==> config.mk <==
export PLATFORM = ihp-sg13g2
export DESIGN_NAME = axi4_lite_read_slave_pipelined_flat
export DESIGN_NICKNAME = d
export VERILOG_FILES = /design/src/rtl/axi4_lite_read_slave_pipelined_if.sv /design/src/rtl/axi4_lite_read_slave_pipelined.sv /design/src/flat_wrapper.sv
export SDC_FILE = /design/constraint.sdc
export NUM_CORES = 1
export LEC_CHECK = 0
export ABC_AREA = 0
export BUFFER_PORTS_ARGS = -buffer_cell sg13g2_buf_2
export CORE_UTILIZATION = 30
export CTS_BUF_LIST = sg13g2_buf_16
export CTS_CLUSTER_SIZE = 7
export DETAILED_ROUTE_END_ITERATION = 8
export GPL_ROUTABILITY_DRIVEN = 0
export PLACE_DENSITY_LB_ADDON = 0.12
export SLEW_MARGIN = 20
export SYNTH_ARGS = -nofsm -noshare
export SYNTH_HDL_FRONTEND = slang
export SYNTH_SLANG_ARGS = --single-unit
==> constraint.sdc <==
create_clock -name clk -period 4.1 [get_ports clk]
set_clock_uncertainty 0.2 [all_clocks]
set_input_delay 0.205 -clock clk [delete_from_list [all_inputs] [get_ports clk]]
set_output_delay 0.205 -clock clk [all_outputs]
set_load 0.01 [all_outputs]
==> src/rtl/axi4_lite_read_slave_pipelined_if.sv <==
// AXI4-Lite read-channel bundle (AR + R) shared by the read slave and its master.
// Signal names follow the AXI port names of the slave; modports give each side's direction.
interface axi4_lite_read_slave_pipelined_if #(
  parameter int ADDR_WIDTH = 32,
  parameter int DATA_WIDTH = 32
);
  logic [ADDR_WIDTH-1:0] S_AXI_ARADDR;
  logic                  S_AXI_ARVALID;
  logic                  S_AXI_ARREADY;
  logic [DATA_WIDTH-1:0] S_AXI_RDATA;
  logic [1:0]            S_AXI_RRESP;
  logic                  S_AXI_RVALID;
  logic                  S_AXI_RREADY;

  modport slave (
    input  S_AXI_ARADDR, S_AXI_ARVALID, S_AXI_RREADY,
    output S_AXI_ARREADY, S_AXI_RDATA, S_AXI_RRESP, S_AXI_RVALID
  );

  modport master (
    output S_AXI_ARADDR, S_AXI_ARVALID, S_AXI_RREADY,
    input  S_AXI_ARREADY, S_AXI_RDATA, S_AXI_RRESP, S_AXI_RVALID
  );
endinterface

==> src/rtl/axi4_lite_read_slave_pipelined.sv <==
// Pipelined AXI4-Lite read slave: ordered cmd FIFO -> single-in-flight backend FSM -> resp FIFO -> R.
// Optional backend timeout enabled by defining AXIL_RD_TIMEOUT_EN.
module axi4_lite_read_slave_pipelined #(
  parameter int                    ADDR_WIDTH      = 32,
  parameter int                    DATA_WIDTH      = 32,
  parameter int                    MAX_OUTSTANDING = 4,
  parameter logic [ADDR_WIDTH-1:0] BASE_ADDR       = '0,
  parameter logic [ADDR_WIDTH-1:0] SIZE_BYTES      = ADDR_WIDTH'('h1000),
  parameter int                    TIMEOUT_CYCLES  = 256
) (
  input  logic                                  clk,
  input  logic                                  rst_n,
  axi4_lite_read_slave_pipelined_if.slave       s_axi,
  output logic                                  mem_req_valid,
  input  logic                                  mem_req_ready,
  output logic [ADDR_WIDTH-1:0]                 mem_addr,
  input  logic                                  mem_rsp_valid,
  input  logic [DATA_WIDTH-1:0]                 mem_rdata,
  input  logic                                  mem_rsp_err
);

  localparam logic [1:0] RESP_OKAY   = 2'b00;
  localparam logic [1:0] RESP_SLVERR = 2'b10;
  localparam logic [1:0] RESP_DECERR = 2'b11;

  localparam int ADDR_LSB = $clog2(DATA_WIDTH / 8);
  localparam int PTR_W    = $clog2(MAX_OUTSTANDING);
  localparam int CNT_W    = $clog2(MAX_OUTSTANDING + 1);
  localparam int CMD_W    = ADDR_WIDTH + 2;
  localparam int RSP_W    = DATA_WIDTH + 2;
  localparam logic [ADDR_WIDTH-1:0] WIN_MASK = ~(SIZE_BYTES - ADDR_WIDTH'(1));

  if (DATA_WIDTH != 32 && DATA_WIDTH != 64) begin : g_chk_dw
    $error("DATA_WIDTH must be 32 or 64");
  end
  if (MAX_OUTSTANDING < 2 || (MAX_OUTSTANDING & (MAX_OUTSTANDING - 1)) != 0) begin : g_chk_mo
    $error("MAX_OUTSTANDING must be a power of 2 and >= 2");
  end
  if ((SIZE_BYTES & (SIZE_BYTES - ADDR_WIDTH'(1))) != '0 || (BASE_ADDR & ~WIN_MASK) != '0) begin : g_chk_win
    $error("SIZE_BYTES must be a power of 2 with BASE_ADDR aligned to it");
  end
  if (TIMEOUT_CYCLES < 1) begin : g_chk_to
    $error("TIMEOUT_CYCLES must be >= 1");
  end

  typedef enum logic [1:0] {S_IDLE, S_REQ, S_WAIT} state_t;

  // ---------------- AR channel and outstanding bound ----------------
  logic             arready_q, arready_d;
  logic [CNT_W-1:0] cnt_q, cnt_d;
  logic             ar_hs, r_hs;
  logic [1:0]       ar_chk;
  logic             rvalid_q, rvalid_d;
  logic [DATA_WIDTH-1:0] rdata_q, rdata_d;
  logic [1:0]       rresp_q, rresp_d;

  assign ar_hs = s_axi.S_AXI_ARVALID && arready_q;
  assign r_hs  = rvalid_q && s_axi.S_AXI_RREADY;

  // Decode error wins over misalignment.
  always_comb begin
    ar_chk = RESP_OKAY;
    if ((s_axi.S_AXI_ARADDR & WIN_MASK) != BASE_ADDR) begin
      ar_chk = RESP_DECERR;
    end else if (s_axi.S_AXI_ARADDR[ADDR_LSB-1:0] != '0) begin
      ar_chk = RESP_SLVERR;
    end
  end

  always_comb begin
    cnt_d = cnt_q;
    if (ar_hs && !r_hs) begin
      cnt_d = cnt_q + 1'b1;
    end else if (!ar_hs && r_hs) begin
      cnt_d = cnt_q - 1'b1;
    end
    arready_d = (cnt_d < CNT_W'(MAX_OUTSTANDING));
  end

  // ---------------- Command FIFO ----------------
  logic [CMD_W-1:0]      cf_mem [MAX_OUTSTANDING];
  logic [PTR_W:0]        cf_wr_q, cf_rd_q;
  logic                  cf_empty, cf_push, cf_pop, bypass;
  logic [ADDR_WIDTH-1:0] head_addr;
  logic [1:0]            head_chk;

  assign cf_empty              = (cf_wr_q == cf_rd_q);
  assign {head_addr, head_chk} = cf_mem[cf_rd_q[PTR_W-1:0]];
  // An OK read arriving at an idle, empty pipe skips the FIFO so the backend sees it next cycle.
  assign cf_push               = ar_hs && !bypass;

  always_ff @(posedge clk) begin
    if (cf_push) begin
      cf_mem[cf_wr_q[PTR_W-1:0]] <= {s_axi.S_AXI_ARADDR, ar_chk};
    end
  end

  // ---------------- Issue FSM ----------------
  state_t                state_q, state_d;
  logic [ADDR_WIDTH-1:0] mem_addr_q, mem_addr_d;
  logic                  rsp_push;
  logic [DATA_WIDTH-1:0] rsp_push_data;
  logic [1:0]            rsp_push_resp;

`ifdef AXIL_RD_TIMEOUT_EN
  localparam int TMR_W = $clog2(TIMEOUT_CYCLES + 1);
  logic [TMR_W-1:0] timer_q, timer_d;
`endif

  always_comb begin
    state_d       = state_q;
    mem_addr_d    = mem_addr_q;
    cf_pop        = 1'b0;
    bypass        = 1'b0;
    rsp_push      = 1'b0;
    rsp_push_data = '0;
    rsp_push_resp = RESP_OKAY;
`ifdef AXIL_RD_TIMEOUT_EN
    timer_d       = timer_q;
`endif
    case (state_q)
      S_IDLE: begin
        if (!cf_empty) begin
          cf_pop = 1'b1;
          if (head_chk != RESP_OKAY) begin
            rsp_push      = 1'b1;
            rsp_push_resp = head_chk;
          end else begin
            mem_addr_d = head_addr;
            state_d    = S_REQ;
          end
        end else if (ar_hs && ar_chk == RESP_OKAY) begin
          bypass     = 1'b1;
          mem_addr_d = s_axi.S_AXI_ARADDR;
          state_d    = S_REQ;
        end
      end
      S_REQ: begin
`ifdef AXIL_RD_TIMEOUT_EN
        timer_d = '0;
`endif
        if (mem_req_ready) begin
          state_d = S_WAIT;
        end
      end
      S_WAIT: begin
        if (mem_rsp_valid) begin
          rsp_push      = 1'b1;
          rsp_push_data = mem_rdata;
          rsp_push_resp = mem_rsp_err ? RESP_SLVERR : RESP_OKAY;
          state_d       = S_IDLE;
`ifdef AXIL_RD_TIMEOUT_EN
        end else if (timer_q == TMR_W'(TIMEOUT_CYCLES - 1)) begin
          rsp_push      = 1'b1;
          rsp_push_resp = RESP_SLVERR;
          state_d       = S_IDLE;
        end else begin
          timer_d = timer_q + 1'b1;
`endif
        end
      end
      default: state_d = S_IDLE;
    endcase
  end

  assign mem_req_valid = (state_q == S_REQ);
  assign mem_addr      = mem_addr_q;

  // ---------------- Response FIFO + R output register ----------------
  logic [RSP_W-1:0] rf_mem [MAX_OUTSTANDING];
  logic [PTR_W:0]   rf_wr_q, rf_rd_q;
  logic             rf_empty, rf_push, rf_pop, out_load;
  logic [RSP_W-1:0] rf_head;

  assign rf_empty = (rf_wr_q == rf_rd_q);
  assign rf_head  = rf_mem[rf_rd_q[PTR_W-1:0]];
  assign out_load = !rvalid_q || s_axi.S_AXI_RREADY;

  // The output register is the real head; the FIFO only holds what queues behind it.
  always_comb begin
    rvalid_d = rvalid_q;
    rdata_d  = rdata_q;
    rresp_d  = rresp_q;
    rf_pop   = 1'b0;
    rf_push  = rsp_push;
    if (out_load) begin
      if (!rf_empty) begin
        rvalid_d           = 1'b1;
        {rdata_d, rresp_d} = rf_head;
        rf_pop             = 1'b1;
      end else if (rsp_push) begin
        rvalid_d = 1'b1;
        rdata_d  = rsp_push_data;
        rresp_d  = rsp_push_resp;
        rf_push  = 1'b0;
      end else begin
        rvalid_d = 1'b0;
      end
    end
  end

  always_ff @(posedge clk) begin
    if (rf_push) begin
      rf_mem[rf_wr_q[PTR_W-1:0]] <= {rsp_push_data, rsp_push_resp};
    end
  end

  always_ff @(posedge clk or negedge rst_n) begin
    if (!rst_n) begin
      arready_q  <= 1'b0;
      cnt_q      <= '0;
      cf_wr_q    <= '0;
      cf_rd_q    <= '0;
      rf_wr_q    <= '0;
      rf_rd_q    <= '0;
      state_q    <= S_IDLE;
      mem_addr_q <= '0;
      rvalid_q   <= 1'b0;
      rdata_q    <= '0;
      rresp_q    <= RESP_OKAY;
    end else begin
      arready_q  <= arready_d;
      cnt_q      <= cnt_d;
      if (cf_push) cf_wr_q <= cf_wr_q + 1'b1;
      if (cf_pop)  cf_rd_q <= cf_rd_q + 1'b1;
      if (rf_push) rf_wr_q <= rf_wr_q + 1'b1;
      if (rf_pop)  rf_rd_q <= rf_rd_q + 1'b1;
      state_q    <= state_d;
      mem_addr_q <= mem_addr_d;
      rvalid_q   <= rvalid_d;
      rdata_q    <= rdata_d;
      rresp_q    <= rresp_d;
    end
  end

`ifdef AXIL_RD_TIMEOUT_EN
  always_ff @(posedge clk or negedge rst_n) begin
    if (!rst_n) begin
      timer_q <= '0;
    end else begin
      timer_q <= timer_d;
    end
  end
`endif

  assign s_axi.S_AXI_ARREADY = arready_q;
  assign s_axi.S_AXI_RVALID  = rvalid_q;
  assign s_axi.S_AXI_RDATA   = rdata_q;
  assign s_axi.S_AXI_RRESP   = rresp_q;

endmodule

==> src/flat_wrapper.sv <==
// flat-port wrapper written by rule: the top's interface ports become plain ports
module axi4_lite_read_slave_pipelined_flat 
#(
  parameter int                    ADDR_WIDTH      = 32,
  parameter int                    DATA_WIDTH      = 32,
  parameter int                    MAX_OUTSTANDING = 4,
  parameter logic [ADDR_WIDTH-1:0] BASE_ADDR       = '0,
  parameter logic [ADDR_WIDTH-1:0] SIZE_BYTES      = ADDR_WIDTH'('h1000),
  parameter int                    TIMEOUT_CYCLES  = 256
)
  (clk, rst_n, mem_req_valid, mem_req_ready, mem_addr, mem_rsp_valid, mem_rdata, mem_rsp_err, s_axi_S_AXI_ARADDR, s_axi_S_AXI_ARVALID, s_axi_S_AXI_RREADY, s_axi_S_AXI_ARREADY, s_axi_S_AXI_RDATA, s_axi_S_AXI_RRESP, s_axi_S_AXI_RVALID);
  axi4_lite_read_slave_pipelined_if #(.ADDR_WIDTH(ADDR_WIDTH), .DATA_WIDTH(DATA_WIDTH)) s_axi_i ();
  input  logic clk;
  input  logic rst_n;
  output logic mem_req_valid;
  input  logic mem_req_ready;
  output logic [ADDR_WIDTH-1:0] mem_addr;
  input  logic mem_rsp_valid;
  input  logic [DATA_WIDTH-1:0] mem_rdata;
  input  logic mem_rsp_err;
  input wire logic [$bits(s_axi_i.S_AXI_ARADDR)-1:0] s_axi_S_AXI_ARADDR;
  input wire logic [$bits(s_axi_i.S_AXI_ARVALID)-1:0] s_axi_S_AXI_ARVALID;
  input wire logic [$bits(s_axi_i.S_AXI_RREADY)-1:0] s_axi_S_AXI_RREADY;
  output wire logic [$bits(s_axi_i.S_AXI_ARREADY)-1:0] s_axi_S_AXI_ARREADY;
  output wire logic [$bits(s_axi_i.S_AXI_RDATA)-1:0] s_axi_S_AXI_RDATA;
  output wire logic [$bits(s_axi_i.S_AXI_RRESP)-1:0] s_axi_S_AXI_RRESP;
  output wire logic [$bits(s_axi_i.S_AXI_RVALID)-1:0] s_axi_S_AXI_RVALID;
  assign s_axi_i.S_AXI_ARADDR = s_axi_S_AXI_ARADDR;
  assign s_axi_i.S_AXI_ARVALID = s_axi_S_AXI_ARVALID;
  assign s_axi_i.S_AXI_RREADY = s_axi_S_AXI_RREADY;
  assign s_axi_S_AXI_ARREADY = s_axi_i.S_AXI_ARREADY;
  assign s_axi_S_AXI_RDATA = s_axi_i.S_AXI_RDATA;
  assign s_axi_S_AXI_RRESP = s_axi_i.S_AXI_RRESP;
  assign s_axi_S_AXI_RVALID = s_axi_i.S_AXI_RVALID;
  axi4_lite_read_slave_pipelined #(.ADDR_WIDTH(ADDR_WIDTH), .DATA_WIDTH(DATA_WIDTH), .MAX_OUTSTANDING(MAX_OUTSTANDING), .BASE_ADDR(BASE_ADDR), .SIZE_BYTES(SIZE_BYTES), .TIMEOUT_CYCLES(TIMEOUT_CYCLES)) u_core (.clk(clk), .rst_n(rst_n), .s_axi(s_axi_i), .mem_req_valid(mem_req_valid), .mem_req_ready(mem_req_ready), .mem_addr(mem_addr), .mem_rsp_valid(mem_rsp_valid), .mem_rdata(mem_rdata), .mem_rsp_err(mem_rsp_err));
endmodule
==> results.json, run 1 <==
{
  "status": "finished, final reports clean",
  "die_width_um": 358,
  "antenna_found_initial": 0,
  "hold_depth": 4,
  "syn_area_um2": 31400,
  "cts_tree": "built",
  "synth_area_per_cell_um2": 21.8,
  "num_vias": 11964,
  "grt-ovfl-total": 0,
  "cts-htree-levels": 3,
  "die_area_um2": 128000,
  "via_per_inst": 6.01,
  "setup_viol": 0,
  "yosys-top-cells-area": "dfrbpq_1 (56%), mux2_1 (11%), mux4_1 (8.3%), o21ai_1 (4.5%), nand3_1 (4.0%)",
  "crit_type": "input pin to flop",
  "cp.arrival_ps": 2670,
  "diodes": 0,
  "fin_ws_ps": 1400,
  "num_rows": 85,
  "setup-tns-final_ps": 0,
  "core-area_um2": 104000,
  "maxSlewViolCount": 0,
  "setup.worst_path.start_class": "input pin",
  "dp_hpwl_um": 48300,
  "drive_gt1_share_pct": 10.9,
  "final_nets": 2060,
  "worst_slew_pin_slew_ps": 636,
  "grt_pass1_vias": 13129,
  "wl_um": 66100,
  "ios": 140,
  "fmax_mhz": 370,
  "post-cts-setup-buffer-count": 0,
  "drv_fanout": 0,
  "first_pass_iters": 4,
  "grt_use_total_pct": 6.72,
  "drt_iter0_drc": 482,
  "final_area_um2": 38200,
  "netlist.area_leader.share_pct": 55.8,
  "maxCapViolCount": 0,
  "grt_max_degree": 9,
  "hold_slack_ps": 78.4,
  "ff2ff_setup_slack_ps": 1470,
  "vdd.ir_drop.worst_mv": 5.05,
  "r2r_cells": 9,
  "fillers": 6393,
  "period_share_pct": 65.9,
  "end_kind": "flop",
  "hold_class": "input pin to flop",
  "finalHoldViolations": 0,
  "area_growth_pct": 21.9,
  "post-place-ws_ps": 1370,
  "die_y_um": 358,
  "wl_per_cell_um": 33.2,
  "total_power_mw": 15.2,
  "r2r-start": "u_core.cf_rd_q[1]",
  "seqCellArea_um2": 17500,
  "period_minus_slack_ps": 2700,
  "portBuffers": 139,
  "taps": 0,
  "ant_nets": 0,
  "ys_types": 34,
  "start_util_pct": 30.3,
  "leakage_nw": 4330,
  "slew_headroom_pct": 74.6,
  "synth-seq-area-share_pct": 55.8,
  "multi_input_area_um2": 11500,
  "cts-root-buf": "buf_16",
  "grt_setup_unrepaired": "false",
  "clock-sinks": 357,
  "cts_buffer_depth": 3,
  "hold_path.startpoint": "s_axi_S_AXI_RREADY",
  "ys.warnings.count": 1,
  "whs_endpoint": "u_core.cnt_q[0]",
  "cp.required_ps": 4070,
  "cts_buffers": 60,
  "grt_pass1_wl_um": 99300,
  "clk_latency_ps": 300,
  "drcViolationCount": 0,
  "dpl-instance-area_um2": 34100,
  "yosysTopAreaCell": "dfrbpq_1",
  "cp_max_fo": 8,
  "r2r-end": "u_core.mem_addr[13]",
  "synth_ff_type": "dfrbpq_1",
  "clk_pin_slew_ps": 20,
  "powerDensity_nw_per_um2": 397,
  "synth-seq-cells": 357,
  "syn_inst": 1436
}
-- critical path: stages --
cell           delay [ps]
dlygate4sd3_1         360
buf_2                 120
nor4_2                210
nand3_1               260
nor4_2                270
buf_1                 220
a22oi_1               400
buf_4                 220
buf_1                 210
mux2_1                180
-- cell type report --
type	count	share of cell area, %
Sequential cell	357	45.8
Timing Repair Buffer	365	9.26
Multi-Input combinational cell	798	30.2
Tie cell	272	5.17
Inverter	135	1.92
Clock buffer	65	7.72
-- per-layer routing --
layer	global-route usage [%]	wire length (um)	vias up
Metal2	15.0	32800	5553
Metal4	0	609	0
Metal1	-	-	6324
Metal3	12.1	32700	87
Metal5	0	0	-
-- placed cells by master (no fill, tap or decap) --
| cell | instances |
|---|---|
| nor2_2 | 3 |
| buf_2 | 141 |
| nor2_1 | 15 |
| mux4_1 | 68 |
| xnor2_1 | 11 |
| xor2_1 | 9 |
| tiehi | 272 |
| nor3_1 | 7 |
| nand2_1 | 44 |
| nor4_2 | 6 |
| or3_1 | 4 |
| a21oi_1 | 5 |
| nor4_1 | 1 |
| dfrbpq_1 | 357 |
| a21oi_2 | 1 |
| a21o_1 | 5 |
| or2_1 | 8 |
| a22oi_1 | 6 |
| buf_4 | 1 |
| nand3_1 | 139 |
| nand3b_1 | 1 |
| nand2b_1 | 7 |
| and3_1 | 2 |
| nand4_1 | 33 |
| buf_16 | 65 |
| inv_1 | 135 |
| and2_1 | 2 |
| and4_1 | 32 |
| dlygate4sd3_1 | 69 |
| a221oi_1 | 37 |
| nor2b_1 | 7 |
| o21ai_1 | 154 |
| mux2_1 | 191 |
| buf_1 | 154 |
-- cell usage after synthesis (4+ instances only) --
library cell and number:
nand3_1 139, nor3_1 7, nor4_2 6, buf_4 26
o21ai_1 154, nand2_1 44, or3_1 4, buf_2 34
xnor2_1 11, a22oi_1 6, nand2b_1 7, nor2b_1 7
nand4_1 33, mux4_1 68, or2_1 8, a21o_1 5
nor2_1 15, buf_8 11, and4_1 32, xor2_1 9
a21oi_1 5, buf_1 71, dfrbpq_1 357, a221oi_1 37
inv_1 135, mux2_1 191
-- kinds of logic (layout without fill, tap and decap cells) --
logic type | Yosys count | in the layout | share of synthesized area [%]
and+or+nand+nor | 311 | 311 | 9.75
DFF | 357 | 357 | 55.8
AOI/OAI and AO/OA | 208 | 208 | 6.77
other | 1 | 272 | 0.0231
muxes | 259 | 259 | 19.3
buffers and inverters | 280 | 565 | 7.44
xor gates and xnor gates | 20 | 20 | 0.926
-- power breakdown --
part | switching [mW] | internal, mW | total [mW]
clock | 1.13 | 2.30 | 3.44
combinational | 2.20 | 2.27 | 4.46
sequential | 0.534 | 6.73 | 7.26
-- registers in the layout (all words and copies together) (netlist names) --
name,flops
u_core.cf_mem,136
u_core.rf_mem,136
u_core.mem_addr,32
u_core.s_axi.S_AXI_RDATA,32
u_core.cf_rd_q,3
u_core.cf_wr_q,3
u_core.cnt_q,3
u_core.rf_rd_q,3
u_core.rf_wr_q,3
u_core.s_axi.S_AXI_RRESP,2
u_core.state_q,2
u_core.s_axi.S_AXI_ARREADY,1
u_core.s_axi.S_AXI_RVALID,1
-- per-stage QoR --
step | cells | utilization (%)
floorplan | 1707 | -
global placement | 1858 | 32.9
detailed placement | 1858 | 32.9
CTS | 1992 | 36.9
global route | 1992 | 36.9
finish | 1992 | 36.9
-- repair_timing --
item                                   CTS  global route
endpoints found under the hold margin  295             0
setup endpoints to repair                0             0
hold buffers                            69             0
gates resized for setup                  0             0
-- worst max path at each step --
| stage | startpoint | cells past startpoint | to | slack [ps] |
|---|---|---|---|---|
| 2_1_floorplan | s_axi_S_AXI_ARADDR[26] | 9 | u_core.cf_mem[0][0] | 2490 |
| 3_3_place_gp | s_axi_S_AXI_ARADDR[26] | 9 | u_core.mem_addr[30] | 1410 |
| 3_5_place_dp | s_axi_S_AXI_ARADDR[26] | 9 | u_core.mem_addr[12] | 1370 |
| 4_1_cts | s_axi_S_AXI_ARADDR[26] | 10 | u_core.mem_addr[13] | 1350 |
| 5_1_grt | s_axi_S_AXI_ARADDR[26] | 10 | u_core.mem_addr[13] | 1180 |
| 6_report | s_axi_S_AXI_ARADDR[26] | 10 | u_core.mem_addr[13] | 1400 |
Power figures use the tool's default switching activity.
==> run 2: changes to the inputs <==
==> constraint.sdc (replaced) <==
create_clock -name clk -period 2.81 [get_ports clk]
set_clock_uncertainty 0.2 [all_clocks]
set_input_delay 0.1405 -clock clk [delete_from_list [all_inputs] [get_ports clk]]
set_output_delay 0.1405 -clock clk [all_outputs]
set_load 0.01 [all_outputs]
==> results.json, run 2 (same netlist as run 1, synthesis figures left out) <==
{
  "status": "finished, final reports clean",
  "hold_class": "input pin to flop",
  "final_nets": 2075,
  "taps": 0,
  "hold_depth": 5,
  "drv_fanout": 0,
  "cp_max_fo": 8,
  "leakage_nw": 4310,
  "cp.required_ps": 2780,
  "cts_resized": 0,
  "worstPathCellList": "xor2_1, nor3_1, buf_1, buf_1, buf_1, buf_2, and4_1, a221oi_1, nand2_1",
  "fin_ws_ps": 331,
  "dp_hpwl_um": 49100,
  "cts_buffers": 60,
  "setup.worst_path.start_class": "flop",
  "cp_slowest_cell": "nor3_1",
  "worst_slew_pin_slew_ps": 542,
  "powerDensity_nw_per_um2": 579,
  "period_minus_slack_ps": 2480,
  "diodes": 0,
  "drive_gt1_share_pct": 11.4,
  "post-cts-setup-buffer-count": 0,
  "wl_per_cell_um": 33.5,
  "via_per_inst": 5.94,
  "setup-tns-final_ps": 0,
  "r2r_cells": 9,
  "grt_max_degree": 9,
  "total_power_mw": 22.2,
  "period_share_pct": 88.2,
  "maxSlewViolCount": 0,
  "fillers": 6445,
  "portBuffers": 139,
  "maxCapViolCount": 0,
  "cts-htree-levels": 3,
  "grt-ovfl-total": 0,
  "grt_pass1_wl_um": 100000,
  "die_width_um": 358,
  "post-place-ws_ps": 372,
  "cp_common_cell": "buf_1",
  "slew_headroom_pct": 78.4,
  "die_area_um2": 128000,
  "cts_tree": "built",
  "r2r-end": "u_core.s_axi.S_AXI_RDATA[26]",
  "cts-root-buf": "buf_16",
  "drt_iter0_drc": 355,
  "ios": 140,
  "area_growth_pct": 22.3,
  "clk_pin_slew_ps": 20,
  "finalHoldViolations": 0,
  "core-area_um2": 104000,
  "drcViolationCount": 0,
  "final_common_cell": "dfrbpq_1",
  "num_rows": 85,
  "grt_setup_unrepaired": "false",
  "die_y_um": 358,
  "clock-sinks": 357,
  "cts_buffer_depth": 3,
  "whs_endpoint": "u_core.s_axi.S_AXI_RRESP[1]",
  "start_util_pct": 30.3,
  "final_cell_mix": "dfrbpq_1 (357), tiehi (272), mux2_1 (191)",
  "antenna_found_initial": 0,
  "hold_path.startpoint": "mem_rsp_valid",
  "setup_viol": 0,
  "wl_um": 67200,
  "num_vias": 11929,
  "r2r-start": "u_core.rf_rd_q[1]",
  "cp.arrival_ps": 2450,
  "grt_pass1_vias": 13175,
  "first_pass_iters": 4,
  "ant_nets": 0,
  "end_kind": "flop",
  "ff2ff_setup_slack_ps": 330,
  "fmax_mhz": 403,
  "critPathMaxStageDelay_ps": 450,
  "crit_type": "flop to flop",
  "clk_latency_ps": 290,
  "grt_use_total_pct": 6.81,
  "vdd.ir_drop.worst_mv": 5.22
}
run 2: changes by cell type in the layout (fill, tap and decap cells not counted):
cell   delta
buf_2    +11
buf_1     +3
buf_8     +1
run 2: timing repair:
item | in CTS | in global routing
endpoints found under the setup margin | 0 | 0
endpoints found under the hold margin | 325 | 0
hold buffers | 69 | 0
run 2: worst max path at each step:
stage / start / endpoint / slack (ps) / cells past startpoint
finish: u_core.rf_rd_q[1] / u_core.s_axi.S_AXI_RDATA[26] / 330 / 9
global route: u_core.rf_rd_q[1] / u_core.s_axi.S_AXI_RDATA[2] / 140 / 9
CTS: u_core.cf_rd_q[0] / u_core.rf_mem[2][7] / 370 / 7
detailed placement: u_core.cf_rd_q[0] / u_core.rf_mem[2][7] / 370 / 7
global placement: u_core.cf_rd_q[0] / u_core.rf_mem[2][7] / 340 / 7
floorplan: u_core.cf_rd_q[1] / u_core.cf_mem[0][0] / 1240 / 10
run 2: routing by layer:
metal	vias to the layer above	wire length (um)	GRT usage, %
Metal1	6365	-	-
Metal2	5480	33700	15.1
Metal3	84	33000	12.3
Metal4	0	467	0.0428
Metal5	-	0	0
run 2: area by class of cell:
cell class	instances	area [um^2]	share of cell area [%]
Inverter	135	735	1.92
Tie cell	272	1970	5.15
Sequential cell	357	17500	45.6
Timing Repair Buffer	380	3680	9.60
Multi-Input combinational cell	798	11500	30.1
Clock buffer	65	2950	7.69
run 2: worst max-delay path: cells and delay by family (launching register included):
family / cells / cell delay, ps
buffers and inverters: 4 / 870
AOI/OAI and AO/OA: 1 / 40
DFF: 1 / 360
and+or+nand+nor: 3 / 680
xor gates and xnor gates: 1 / 200
run 2: report_power, final:
part	total [mW]	internal (mW)	switching (mW)
registers	10.6	9.82	0.801
logic	6.58	3.34	3.24
clock network	5.02	3.36	1.66
total	22.2	16.5	5.70
run 2: metrics by stage:
stage / hold slack [ps] / util [%] / cell area (um^2) / std cells
after global routing: 73.3 / 37.0 / 38400 / 2007
after global placement: 74.9 / 33.1 / 34300 / 1873
final: 78.4 / 37.0 / 38400 / 2007
after detailed placement: 80.7 / 33.1 / 34300 / 1873
after floorplan: 37.5 / - / 33300 / 1707
after CTS: 40.5 / 37.0 / 38400 / 2007
==> run 3: changes to the inputs <==
--- a/config.mk
+++ b/config.mk
@@ -13,6 +13,7 @@
 export DETAILED_ROUTE_END_ITERATION = 8
 export GPL_ROUTABILITY_DRIVEN = 0
 export PLACE_DENSITY_LB_ADDON = 0.12
+export RECOVER_POWER = 25
 export SLEW_MARGIN = 20
 export SYNTH_ARGS = -nofsm -noshare
 export SYNTH_HDL_FRONTEND = slang
==> results.json, run 3 (same netlist as run 1, synthesis figures left out) <==
{
  "die_width_um": 358,
  "clk_pin_slew_ps": 20,
  "slew_headroom_pct": 77.0,
  "hold_class": "input pin to flop",
  "finalHoldViolations": 0,
  "worstPathCellList": "xor2_1, nor3_1, buf_1, buf_1, buf_1, buf_1, buf_1, nand4_1, nand2_1",
  "diodes": 0,
  "fin_ws_ps": 364,
  "fmax_mhz": 409,
  "cpLargestDelayFamily": "buffers and inverters",
  "dp_hpwl_um": 49100,
  "cts_resized": 0,
  "final_cell_mix": "dfrbpq_1 (357), tiehi (272), buf_1 (223)",
  "die_y_um": 358,
  "top_layer_used": "Metal5",
  "taps": 0,
  "post-place-ws_ps": 372,
  "drv_fanout": 0,
  "via_per_inst": 5.94,
  "period_share_pct": 87.0,
  "grt_setup_unrepaired": "false",
  "final_common_cell": "dfrbpq_1",
  "fillers": 6459,
  "wl_metal3_um": 33100,
  "cp_common_cell": "buf_1",
  "crit_type": "flop to flop",
  "status": "finished, final reports clean",
  "leakage_nw": 4310,
  "wl_metal4_um": 579,
  "drive_gt1_share_pct": 8.12,
  "dpl-instance-area_um2": 34300,
  "powerDensity_nw_per_um2": 579,
  "final_nets": 2075,
  "setup_viol": 0,
  "grt_use_total_pct": 6.81,
  "pwr-share-seq_pct": 48.0,
  "cp.arrival_ps": 2410,
  "grt_pass1_vias": 13175,
  "setup-tns-final_ps": 0,
  "core-area_um2": 104000,
  "drcViolationCount": 0,
  "clk_latency_ps": 290,
  "die_area_um2": 128000,
  "cp.required_ps": 2780,
  "p_sw_mw": 5.68,
  "portBuffers": 139,
  "num_rows": 85,
  "grt-ovfl-total": 0,
  "setup.worst_path.start_class": "flop",
  "clock-sinks": 357,
  "combPwrFrac_pct": 29.4,
  "clkPwrFrac_pct": 22.7,
  "maxSlewViolCount": 0,
  "wl_metal2_um": 33500,
  "drt_iter0_drc": 370,
  "ios": 140,
  "cts-htree-levels": 3,
  "end_kind": "flop",
  "path_buf_inv": 5,
  "cts_buffers": 60,
  "vdd.ir_drop.worst_mv": 5.24,
  "grt_pass1_wl_um": 100000,
  "num_vias": 11916,
  "worst_slew_pin_slew_ps": 576,
  "maxCapViolCount": 0,
  "area_growth_pct": 21.9,
  "period_minus_slack_ps": 2450,
  "p_sw_share_pct": 25.7,
  "cp_slowest_cell": "nor3_1",
  "cts-root-buf": "buf_16",
  "critPathMaxStageDelay_ps": 440,
  "first_pass_iters": 4,
  "final_area_um2": 38200,
  "wl_per_cell_um": 33.4,
  "cts_tree": "built",
  "ant_nets": 0,
  "cp_max_fo": 8,
  "internal_power_mw": 16.4,
  "antenna_found_initial": 0,
  "cts_buffer_depth": 3,
  "grt_max_degree": 9,
  "start_util_pct": 30.3,
  "wl_um": 67100
}
==> run 3: cell count changes in the layout (fill, tap and decap cells not counted) <==
cell,change
buf_1,+66
buf_2,-66
==> run 3: path summary, 6_finish.rpt <==
check                             startpoint                           to  slack (ps)  depth (start not counted)
max                        u_core.rf_rd_q[1]  u_core.s_axi.S_AXI_RDATA[5]         360                          9
min                            mem_rsp_valid  u_core.s_axi.S_AXI_RRESP[1]          80                          5
max reg2reg                u_core.rf_rd_q[1]  u_core.s_axi.S_AXI_RDATA[5]         360                          9
min reg2reg                  u_core.cnt_q[2]   u_core.s_axi.S_AXI_ARREADY          80                          1
max in group asynchronous              rst_n  u_core.s_axi.S_AXI_RDATA[8]        1670                          4
min in group asynchronous              rst_n   u_core.s_axi.S_AXI_ARREADY         210                          2
==> run 3: layout make-up <==
type                    count  area [um^2]  area share [%]
inverters                 135          735            1.92
flip-flops and latches    357        17500            45.7
tie cells                 272         1970            5.16
clock buffers              65         2950            7.71
repair buffers            380         3560            9.32
multi-input cells         798        11500            30.1
==> run 3: stage by stage <==
step                      cells  hold WS (ps)  power, mW  util [%]
after floorplan            1707          37.5       15.3         -
after global placement     1873          74.9       17.3      33.1
after detailed placement   1873          80.7       17.3      33.1
after CTS                  2007          40.5       22.4      37.0
after global routing       2007          73.3       23.2      36.9
final                      2007          78.2       22.1      36.9
==> run 3: layer usage <==
metal | GRT usage [%] | up-vias
Metal1 | - | 6368
Metal2 | 15.1 | 5446
Metal3 | 12.3 | 100
Metal4 | 0.0428 | 2
Metal5 | 0 | -
==> run 3: power by group through the flow <==
stage	logic (mW)	clock network, mW	registers [mW]
floorplan	4.89	0	10.4
global placement	6.60	0	10.7
detailed placement	6.60	0	10.7
CTS	6.69	5.10	10.7
global route	7.13	5.29	10.8
finish	6.50	5.02	10.6
==> run 3: worst min-delay path, cell delays in order <==
cell,delay (ps)
buf_2,80
nand2_1,90
and3_1,100
a22oi_1,70
o21ai_1,50
==> run 3: what timing repair did <==
| item | 4_1_cts | 5_1_grt |
|---|---|---|
| setup buffers | 0 | 0 |
| hold endpoints to repair | 325 | 0 |
| hold buffers | 69 | 0 |
